==> src/rtl/seg7_scan_decoder.sv <==
// Receive-side 7-segment scan decoder: samples a multiplexed active-low segment bus,
// qualifies each digit by stability, decodes it and assembles complete multi-digit frames.
module seg7_scan_decoder #(
    parameter int unsigned NUM_DIGITS    = 4,
    parameter int unsigned STABLE_CYCLES = 8
) (
    input  logic                    iCLK,
    input  logic                    iRST,
    input  logic                    iENABLE,
    input  logic [6:0]              iSEG,
    input  logic [NUM_DIGITS-1:0]   iDIG_EN,
    output logic [4*NUM_DIGITS-1:0] oVALUE,
    output logic [NUM_DIGITS-1:0]   oBLANK,
    output logic [NUM_DIGITS-1:0]   oERR,
    output logic                    oVALID,
    output logic                    oSYNC_ERR
);

    localparam int unsigned IdxW      = (NUM_DIGITS > 1) ? $clog2(NUM_DIGITS) : 1;
    localparam logic [7:0]  StableMax = 8'(STABLE_CYCLES);

    typedef enum logic [1:0] {StIdle, StCount, StHeld} state_e;

    state_e                  state;
    logic [7:0]              cnt;
    logic [6:0]              seg_s;
    logic [NUM_DIGITS-1:0]   dig_s;
    logic [6:0]              trk_seg;
    logic [NUM_DIGITS-1:0]   trk_dig;
    logic [NUM_DIGITS-1:0]   mask;
    logic [4*NUM_DIGITS-1:0] sh_value;
    logic [NUM_DIGITS-1:0]   sh_blank;
    logic [NUM_DIGITS-1:0]   sh_err;

    logic [3:0]              n_act;
    logic [IdxW-1:0]         act_idx;
    logic [3:0]              dec_nib;
    logic                    dec_blank;
    logic                    dec_err;
    logic                    same;
    logic                    reeval;
    logic                    capture;
    logic                    mask_full;
    logic [7:0]              cnt_inc;
    logic [NUM_DIGITS-1:0]   cap_mask;

    always_comb begin
        n_act   = '0;
        act_idx = '0;
        for (int i = 0; i < NUM_DIGITS; i++) begin
            if (!dig_s[i]) begin
                n_act   = n_act + 4'd1;
                act_idx = IdxW'(i);
            end
        end
    end

    always_comb begin
        dec_nib   = 4'h0;
        dec_blank = 1'b0;
        dec_err   = 1'b0;
        case (seg_s)
            7'b1000000: dec_nib = 4'h0;
            7'b1111001: dec_nib = 4'h1;
            7'b0100100: dec_nib = 4'h2;
            7'b0110000: dec_nib = 4'h3;
            7'b0011001: dec_nib = 4'h4;
            7'b0010010: dec_nib = 4'h5;
            7'b0000010: dec_nib = 4'h6;
            7'b1111000: dec_nib = 4'h7;
            7'b0000000: dec_nib = 4'h8;
            7'b0011000: dec_nib = 4'h9;
            7'b0001000: dec_nib = 4'hA;
            7'b0000011: dec_nib = 4'hB;
            7'b1000110: dec_nib = 4'hC;
            7'b0100001: dec_nib = 4'hD;
            7'b0000110: dec_nib = 4'hE;
            7'b0001110: dec_nib = 4'hF;
            7'b1111111: dec_blank = 1'b1;
            default:    dec_err = 1'b1;
        endcase
    end

    assign same      = (seg_s == trk_seg) && (dig_s == trk_dig);
    assign reeval    = (state == StIdle) || !same;
    assign cnt_inc   = cnt + 8'd1;
    assign capture   = iENABLE && (state == StCount) && same && (cnt_inc == StableMax);
    assign mask_full = &mask;
    assign cap_mask  = capture ? (NUM_DIGITS'(1) << act_idx) : '0;

    always_ff @(posedge iCLK) begin
        if (iRST) begin
            // Sample registers start at the idle bus level so no phantom strobes follow reset.
            seg_s     <= '1;
            dig_s     <= '1;
            trk_seg   <= '0;
            trk_dig   <= '0;
            state     <= StIdle;
            cnt       <= '0;
            mask      <= '0;
            sh_value  <= '0;
            sh_blank  <= '0;
            sh_err    <= '0;
            oVALUE    <= '0;
            oBLANK    <= '0;
            oERR      <= '0;
            oVALID    <= 1'b0;
            oSYNC_ERR <= 1'b0;
        end else begin
            seg_s     <= iSEG;
            dig_s     <= iDIG_EN;
            oVALID    <= 1'b0;
            oSYNC_ERR <= 1'b0;
            if (!iENABLE) begin
                state <= StIdle;
                cnt   <= '0;
                mask  <= '0;
            end else begin
                if (mask_full) begin
                    oVALUE <= sh_value;
                    oBLANK <= sh_blank;
                    oERR   <= sh_err;
                    oVALID <= 1'b1;
                    mask   <= cap_mask;
                end else begin
                    mask   <= mask | cap_mask;
                end

                if (capture) begin
                    sh_value[4*act_idx +: 4] <= dec_nib;
                    sh_blank[act_idx]        <= dec_blank;
                    sh_err[act_idx]          <= dec_err;
                end

                if (reeval) begin
                    if (n_act == 4'd1) begin
                        state   <= StCount;
                        cnt     <= 8'd1;
                        trk_seg <= seg_s;
                        trk_dig <= dig_s;
                    end else begin
                        state     <= StIdle;
                        cnt       <= '0;
                        oSYNC_ERR <= (n_act > 4'd1);
                    end
                end else if (state == StCount) begin
                    if (cnt_inc == StableMax) begin
                        state <= StHeld;
                        cnt   <= StableMax;
                    end else begin
                        cnt <= cnt_inc;
                    end
                end
            end
        end
    end

endmodule

==> config.mk <==
export PLATFORM = ihp-sg13g2
export DESIGN_NAME = seg7_scan_decoder
export DESIGN_NICKNAME = d
export VERILOG_FILES = /design/src/rtl/seg7_scan_decoder.sv
export SDC_FILE = /design/constraint.sdc
export NUM_CORES = 1
export LEC_CHECK = 0
export BUFFER_PORTS_ARGS = -buffer_cell sg13g2_buf_2
export CORE_ASPECT_RATIO = 1.75
export CORE_MARGIN = 20
export CORE_UTILIZATION = 30
export CTS_BUF_LIST = sg13g2_buf_8
export DETAILED_ROUTE_END_ITERATION = 12
export PLACE_DENSITY = 0.53
export SYNTH_ARGS = -nofsm -noshare
export SYNTH_HDL_FRONTEND = slang
export SYNTH_SLANG_ARGS = --single-unit
==> constraint.sdc <==
create_clock -name iCLK -period 3.74 [get_ports iCLK]
set_input_delay 0.187 -clock iCLK [delete_from_list [all_inputs] [get_ports iCLK]]
set_output_delay 0.187 -clock iCLK [all_outputs]
set_load 0.03 [all_outputs]
==> results of run 1 <==
cell usage in the layout (no fill, tap or decap), drive strengths merged:
master   n
a221oi   3
nand2b  29
dfrbpq  86
buf     91
a21o     1
nand4   13
a22oi    4
nor3    12
xnor2   18
nor4    10
nand3    9
mux2     9
tiehi   86
and2     6
xor2     5
or2     16
nor2    25
nand2   78
nor2b   15
nand3b   9
or4      2
inv     26
o21ai   12
and3     1
a21oi   53
cells in the mapped netlist:
cell type   n  share of area
or2_1      16          0.019
mux2_1      9          0.021
or4_1       2         0.0037
nor3_1     12          0.014
nor2_1     25          0.023
buf_2       6         0.0070
nand3_1     9          0.010
inv_1      16          0.011
tiehi       1        0.00093
and3_1      1         0.0016
nor4_1      8          0.011
nand3b_1    9          0.015
nor4_2      2         0.0056
a21oi_1    53          0.062
o21ai_1    12          0.014
nand4_1    13          0.018
a221oi_1    3         0.0056
nand2b_1   29          0.034
xor2_1      5         0.0093
buf_8       2         0.0060
xnor2_1    18          0.033
buf_1      33          0.031
nor2b_1    15          0.017
nand2_1    78          0.072
and2_1      6         0.0070
buf_4       1         0.0019
a21o_1      1         0.0016
dfrbpq_1   86           0.54
a22oi_1     4         0.0056
worst max-delay path, delay by kind of cell, from the launching register on:
family	cells	cell delay, ns
buf+inv	1	0.21
xor+xnor	1	0.17
flops	1	0.25
simple gates	4	1.06
compound gates	1	0.08
how the worst min path moves through the flow:
| stage | startpoint | slack, ns | cells after the start | to |
|---|---|---|---|---|
| 2_1_floorplan | sh_err[1] | 0.27 | 2 | oERR[1] |
| 3_3_place_gp | sh_value[12] | 0.28 | 2 | oVALUE[12] |
| 3_5_place_dp | sh_value[14] | 0.28 | 2 | oVALUE[14] |
| 4_1_cts | iSEG[2] | 0.11 | 2 | seg_s[2] |
| 5_1_grt | iSEG[0] | 0.1 | 2 | seg_s[0] |
| 6_report | iSEG[2] | 0.12 | 2 | seg_s[2] |
where the power goes:
part	total (mW)	switching [mW]	internal [mW]
sequential	1.26	0.00915	1.25
clock	0.584	0.244	0.339
combinational	0.0857	0.0528	0.0329
total	1.93	0.306	1.63
flip-flops by register name (all words and copies together) (netlist names):
| register | cells |
|---|---|
| oVALUE | 16 |
| sh_value | 16 |
| cnt | 8 |
| seg_s | 7 |
| trk_seg | 7 |
| dig_s | 4 |
| mask | 4 |
| oBLANK | 4 |
| oERR | 4 |
| sh_blank | 4 |
| sh_err | 4 |
| trk_dig | 4 |
| state | 2 |
| oSYNC_ERR | 1 |
| oVALID | 1 |
metal layers:
metal | part of all wire | up-vias | GRT usage
Metal2 | 0.57 | 1462 | 0.119
Metal3 | 0.41 | 39 | 0.0664
Metal1 | - | 1842 | -
Metal4 | 0.013 | 0 | 0
Metal5 | 0 | - | 0
layout make-up:
type                    count  area, um2
repair buffers             74        608
clock inverters            10       54.4
fillers                  1649      16100
flip-flops and latches     86       4210
tie cells                  86        624
clock buffers              17        401
multi-input cells         330       3150
inverters                  16       87.1
through the flow:
step	hold WS [ns]	std cells	cell area, um2	util
detailed placement	0.283	592	8680	0.344
global route	0.0959	619	9140	0.362
floorplan	0.271	560	8430	-
CTS	0.106	619	9140	0.362
global placement	0.280	592	8680	0.344
finish	0.120	619	9140	0.362
kinds of logic (layout without fill, tap and decap cells):
family / count (synthesis) / in the layout / share of synthesized area
buffers and inverters: 58 / 117 / 0.0567
and+or+nand+nor: 225 / 225 / 0.251
DFF: 86 / 86 / 0.539
muxes: 9 / 9 / 0.0209
AOI/OAI and AO/OA: 73 / 73 / 0.0882
other: 1 / 86 / 0.000929
xor gates and xnor gates: 23 / 23 / 0.0427
==> flow_summary.ini, run 1 <==
[routing]
wl_metal2_um = 7490
wl_metal3_um = 5400
dr_wl_metal4_um = 175
drtPass1Iterations = 4
dr_total_vias = 3343
ant_nets = 0
routedWlPerCell_um = 21.1
routed_wl_um = 13100
drtIter0Drc = 134
drcViolationCount = 0
vias_per_cell = 5.40

[clock_tree]
root_buffer = buf_8
cts_resized = 0
cts_tree = built
htreeDepth = 4
clockBufferDepth = 2
cts_buffers = 17
cts_setup_buffers = 0
clkTransAtPathRegs_ns = 0.03
clkSinkCount = 86
cts_hold_buf = 0
clk_latency_ns = 0.23

[critical_path]
end_kind = flop
cpMaxStageDelayCell = nand4_1
crit_type = reg2reg
cp.arrival_ns = 1.99
cp_max_fo = 8
cp-start-kind = flop
crit_end = sh_value[2]
max_stage_delay_ns = 0.37
worstPathRequired_ns = 3.84
r2r_cells = 7
path_common_cell = nand4_1
r2r-start = dig_s[2]
r2r_end = sh_value[2]
cp-startpoint = dig_s[2]
crit_chain = xnor2_1, nand4_1, nor4_2, nand4_1, buf_1, or2_1, a21oi_1
regToRegSetupSlack_ns = 1.85

[sta]
slew_headroom = 0.818
fin_crit_sh = 0.506
setup_viol = 0
drv_fanout = 1
worst_pin_slew_ns = 0.456
fin_skew_ns = 0.00424
min_period_ns = 1.89
fin_ws_ns = 1.85
rsz0062_at_grt = false
finalSetupTns_ns = 0
drv_slew = 0
clock.fmax_ghz = 0.528
hold_viol_final = 0

[global_routing]
grt_antenna_before_repair = 0
grt.overflow.total = 0
grt_max_degree = 17
grt_pass1_vias = 3431
grt_pass1_wl_um = 21100
grt_usage = 0.0450

[power]
leakage_nw = 1030
p_per_area_nw_per_um2 = 212
vdd_drop_max_mv = 1.60
total_power_mw = 1.93

[placed_design]
numPortBuffers = 39
gp_congestion = 0.486
dp_slack_ns = 1.83
dp_hpwl_um = 10200

[floorplanning]
nWellTaps = 0
dieArea_um2 = 41100
die-width_um = 162
core.rowCount = 55
start_util = 0.310
ioPinCount = 40
fp.dieH_um = 254
core_um2 = 25200

[logic_synthesis]
synth-seq-area-share = 0.539
synthesis.area_um2 = 7810
synth-seq-cells = 86
yosys_warnings = 1
yosysUniqueCellTypes = 29
avgSynthCellArea_um2 = 16.5
syn-instance-count = 475

[final_layout]
synthToLayoutAreaGrowth_pct = 16.9
antennaDiodeCount = 0
final_nets = 625
drive_gt1_frac = 0.0937

[outcome]
outcome = complete, but fails checks
violations = fanout limit

[min_path]
hold_path.class = in2reg

[run]
maxCapViolations = 0
Note: power is estimated with default switching activity, not from simulation.
==> run 2: changes to the inputs <==
--- a/config.mk
+++ b/config.mk
@@ -5,13 +5,14 @@
 export SDC_FILE = /design/constraint.sdc
 export NUM_CORES = 1
 export LEC_CHECK = 0
+export ABC_AREA = 1
 export BUFFER_PORTS_ARGS = -buffer_cell sg13g2_buf_2
 export CORE_ASPECT_RATIO = 1.75
 export CORE_MARGIN = 20
 export CORE_UTILIZATION = 30
 export CTS_BUF_LIST = sg13g2_buf_8
 export DETAILED_ROUTE_END_ITERATION = 12
-export PLACE_DENSITY = 0.53
+export PLACE_DENSITY = 0.55
 export SYNTH_ARGS = -nofsm -noshare
 export SYNTH_HDL_FRONTEND = slang
 export SYNTH_SLANG_ARGS = --single-unit
==> constraint.sdc (replaced) <==
create_clock -name iCLK -period 1.6 [get_ports iCLK]
set_input_delay 0.08 -clock iCLK [delete_from_list [all_inputs] [get_ports iCLK]]
set_output_delay 0.08 -clock iCLK [all_outputs]
set_load 0.03 [all_outputs]
==> flow_summary.ini, run 2 <==
[outcome]
outcome = complete, but fails checks
violations = fanout limit

[sta]
hold_viol_final = 0
slew_headroom = 0.856
drv_slew = 0
finalSetupTns_ns = 0
fin_ws_ns = 0.160
min_period_ns = 1.44
rsz0062_at_grt = false
clock.fmax_ghz = 0.694
fin_skew_ns = 0.00615
worst_pin_slew_ns = 0.361
setup_viol = 0
drv_fanout = 1
fin_crit_sh = 0.900

[routing]
dr_total_vias = 3831
ant_nets = 0
drcViolationCount = 0
routed_wl_um = 14100
drtIter0Drc = 205
routedWlPerCell_um = 19.5
vias_per_cell = 5.27
drtPass1Iterations = 4

[floorplanning]
core.rowCount = 57
dieArea_um2 = 43200
core_um2 = 27000
nWellTaps = 0
start_util = 0.308
ioPinCount = 40
fp.dieH_um = 260
die-width_um = 166

[clock_tree]
clk_latency_ns = 0.23
htreeDepth = 4
clkSinkCount = 86
cts_buffers = 17
root_buffer = buf_8
cts_tree = built
clockBufferDepth = 2
clkTransAtPathRegs_ns = 0.03

[placed_design]
dp_hpwl_um = 11300
dp_slack_ns = 0.108
numPlacedInstances = 684
numPortBuffers = 39
gp_congestion = 0.507

[logic_synthesis]
yosysTopAreaCell = dfrbpq_1
synthesis.area_um2 = 8310
yosysUniqueCellTypes = 29
avgSynthCellArea_um2 = 15.3
yosys-mux-area-fraction = 0
synthTopCellsByCount = 86 x dfrbpq_1, 75 x nand2_1, 64 x nor2_1, 58 x a21oi_1, 58 x inv_1
synth-seq-cells = 86
ys.flop_type = dfrbpq_1
synth_comb_area_leader = simple AND/OR/NAND/NOR gates
syn-instance-count = 545
yosys_warnings = 1
synth_xor_area_frac = 0.0210
synthSimpleGateAreaFrac = 0.273
post-synth-top-count-cell = dfrbpq_1
synth-seq-area-share = 0.507
synth_compound_area_frac = 0.0980
synth_top_area_frac = 0.507
synth.area.top_cells = dfrbpq_1 51%, nand2_1 6.5%, a21oi_1 6.3%

[global_routing]
grt_usage = 0.0457
grt_max_degree = 17
grt_antenna_before_repair = 0
grt_pass1_vias = 3842
grt.overflow.total = 0
grt_pass1_wl_um = 23100

[final_layout]
largestRegisters = oVALUE: 16 flops, sh_value: 16 flops, cnt: 8 flops
final-instance-count-excl-fill = 727
drive_gt1_frac = 0.154
most-common-layout-cells = 86 x dfrbpq_1, 86 x tiehi, 75 x nand2_1
final_nets = 733
antennaDiodeCount = 0
synthToLayoutAreaGrowth_pct = 19.1

[min_path]
hold_path.class = in2reg

[power]
swShare = 0.160
leakage_nw = 1110
clkPwrFrac = 0.296
combPwrFrac = 0.055
vdd_drop_max_mv = 5.34
p_switching_mw = 0.729
p_int_mw = 3.84
seqPwrFrac = 0.649
p_per_area_nw_per_um2 = 461

[critical_path]
cp.arrival_ns = 1.55
cp-start-kind = flop
crit_type = reg2reg
cp_max_fo = 7
end_kind = flop
worstPathRequired_ns = 1.71

[run]
maxCapViolations = 0
run 2: power groups by stage:
stage / Clock [mW] / Sequential [mW] / Combinational [mW]
after detailed placement: 0 / 2.99 / 0.230
after global placement: 0 / 2.99 / 0.229
final: 1.35 / 2.96 / 0.252
after global routing: 1.48 / 2.96 / 0.284
after floorplan: 0 / 2.98 / 0.203
after CTS: 1.40 / 2.96 / 0.245
run 2: cell type report:
type                            count  area (um2)
Timing Repair Buffer              104         987
Multi-Input combinational cell    361        3260
Sequential cell                    86        4210
Clock buffer                       17         401
Tie cell                           86         624
Inverter                           63         359
Fill cell                        1744       17100
Clock inverter                     10        54.4
run 2: what timing repair did:
| item | CTS | global route |
|---|---|---|
| gates resized for setup | 0 | 1 |
| endpoints found under the hold margin | 9 | 1 |
| setup buffers | 0 | 6 |
| hold buffers | 9 | 1 |
| endpoints found under the setup margin | 0 | 9 |
run 2: metal layers:
layer	global-route usage	up-vias	routed length (um)
Metal1	-	2094	-
Metal2	0.128	1675	8410
Metal3	0.0631	62	5440
Metal4	0	0	294
Metal5	0	-	0
run 2: stage by stage:
step	total power [mW]	instance area, um2	hold WS, ns	utilization
detailed placement	3.22	9220	0.244	0.341
global placement	3.22	9220	0.245	0.341
finish	4.57	9900	0.0386	0.367
floorplan	3.18	8930	0.177	-
CTS	4.60	9820	0.00141	0.364
global route	4.73	9900	0.0242	0.367
run 2: cell families (layout without fill, tap and decap cells):
group / after synthesis / count (layout)
other cells: 1 / 86
buf+inv: 97 / 194
compound gates: 89 / 89
flops: 86 / 86
simple gates: 260 / 260
xor+xnor: 12 / 12
run 2: final timing paths:
path / start / to / slack, ns / cells past startpoint
hold reg to reg: oVALUE[12] / oVALUE[12] / 0.28 / 2
hold / removal: iDIG_EN[0] / dig_s[0] / 0.04 / 2
setup reg to reg: seg_s[5] / sh_err[2] / 0.16 / 8
setup / recovery: seg_s[5] / sh_err[2] / 0.16 / 8
run 2: critical path: stages, from the launching register on:
cell and delay (ns):
dfrbpq_1 0.20, buf_2 0.12, nor3_1 0.32, a21oi_1 0.17, nor2b_2 0.14, nand3_1 0.05, buf_4 0.10, nand3_1 0.11
nor2b_1 0.10
==> run 3: changes to the inputs <==
--- a/config.mk
+++ b/config.mk
@@ -10,9 +10,9 @@
 export CORE_ASPECT_RATIO = 1.75
 export CORE_MARGIN = 20
 export CORE_UTILIZATION = 30
-export CTS_BUF_LIST = sg13g2_buf_8
 export DETAILED_ROUTE_END_ITERATION = 12
 export PLACE_DENSITY = 0.55
+export SKIP_CTS_REPAIR_TIMING = 1
 export SYNTH_ARGS = -nofsm -noshare
 export SYNTH_HDL_FRONTEND = slang
 export SYNTH_SLANG_ARGS = --single-unit
==> flow_summary.ini, run 3 (same netlist as run 2, synthesis figures left out) <==
[critical_path]
r2r-start = cnt[0]
worstPathRequired_ns = 1.79
cp-start-kind = flop
cp_max_fo = 8
regToRegSetupSlack_ns = 0.12
end_kind = flop
cp.arrival_ns = 1.67
r2r_cells = 12
crit_type = reg2reg
r2r_end = sh_value[1]

[floorplanning]
core_um2 = 27000
ioPinCount = 40
die-width_um = 166
core.rowCount = 57
nWellTaps = 0
dieArea_um2 = 43200
start_util = 0.308
fp.dieH_um = 260

[min_path]
min_to = cnt[0]
whs_path_depth = 4
hold_path.class = in2reg
hold_start = iRST

[sta]
setup_viol = 0
slew_headroom = 0.888
finalSetupTns_ns = 0
fin_skew_ns = 0.0267
whs_ns = 0.0680
clock.fmax_ghz = 0.675
drv_fanout = 1
drv_slew = 0
worst_pin_slew_ns = 0.282
min_period_ns = 1.48
rsz0062_at_grt = true
hold_viol_final = 0
fin_crit_sh = 0.926

[power]
vdd_drop_max_mv = 8.41
leakage_nw = 1100
p_per_area_nw_per_um2 = 529

[routing]
dr_total_vias = 3837
drcViolationCount = 0
vias_per_cell = 5.28
ant_nets = 0
routed_wl_um = 14200
drtPass1Iterations = 4
drtIter0Drc = 183
routedWlPerCell_um = 19.6

[global_routing]
grt_max_degree = 17
grt_usage = 0.0460
grt_pass1_wl_um = 23100
grt_pass1_vias = 3797
grt_antenna_before_repair = 0
grt.overflow.total = 0

[placed_design]
place_area_um2 = 9220
dp_hpwl_um = 11300
gp_congestion = 0.507
numPortBuffers = 39
numPlacedInstances = 684

[final_layout]
synthToLayoutAreaGrowth_pct = 23.4
largestRegisters = oVALUE: 16 flops, sh_value: 16 flops, cnt: 8 flops
drive_gt1_frac = 0.155
final-instance-count-excl-fill = 727
final_cell_area_um2 = 10300
most-common-layout-cells = 86 x dfrbpq_1, 86 x tiehi, 75 x nand2_1
antennaDiodeCount = 0
final_nets = 733

[run]
maxCapViolations = 0

[clock_tree]
clkTransAtPathRegs_ns = 0.03
cts_buffers = 17
cts_tree = built
clkSinkCount = 86
htreeDepth = 4
root_buffer = buf_8
clockBufferDepth = 2
clk_latency_ns = 0.31

[outcome]
violations = fanout limit
outcome = complete, but fails checks
[run 3: cell types whose count changed in the layout (fill, tap and decap cells not counted), sizes merged]
cell	before	now
buf	111	110
dlygate4sd3	10	11
[run 3: worst max-delay path by stage]
stage                   from     endpoint  slack, ns
floorplan             cnt[0]  sh_blank[0]       0.39
global placement      cnt[0]  sh_value[3]       0.12
detailed placement    cnt[0]  sh_value[1]       0.11
CTS                 seg_s[3]    sh_err[0]       0.09
global route        seg_s[3]    sh_err[3]      -0.01
finish                cnt[0]  sh_value[1]       0.12
[run 3: metrics by stage]
step                 util  total power [mW]  worst slack, ns
CTS                 0.371              5.45           0.0858
global route        0.380              5.60         -0.00956
global placement    0.341              3.22            0.119
detailed placement  0.341              3.22            0.108
floorplan               -              3.18            0.391
finish              0.380              5.42            0.119
[run 3: cell type report]
class | instances | area [um2]
clock buffer | 17 | 749
clock inverter | 10 | 54.4
fill | 1711 | 16700
inverter | 63 | 359
multi-input combinational | 361 | 3270
sequential | 86 | 4210
tie | 86 | 624
timing repair buffer | 104 | 989
[run 3: power by group]
part           switching (mW)  internal (mW)  total [mW]
combinational           0.147          0.107       0.254
clock                   0.689           1.52        2.21
sequential             0.0246           2.94        2.96
[run 3: per-layer routing]
layer / routed length [um] / global-route usage
Metal2: 8540 / 0.130
Metal3: 5400 / 0.0624
Metal4: 273 / 0
Metal5: 0 / 0
[run 3: critical path, cell delays in order, from the launching register on]
cell and delay [ns]:
dfrbpq_1 0.20, nand2_2 0.07, inv_4 0.03, nand2_2 0.10, inv_4 0.04, nand2_2 0.06
nand2_2 0.04, nand3_1 0.20, nor2_2 0.19, buf_1 0.19, nand4_1 0.15, nand2_1 0.07
nor2_1 0.03
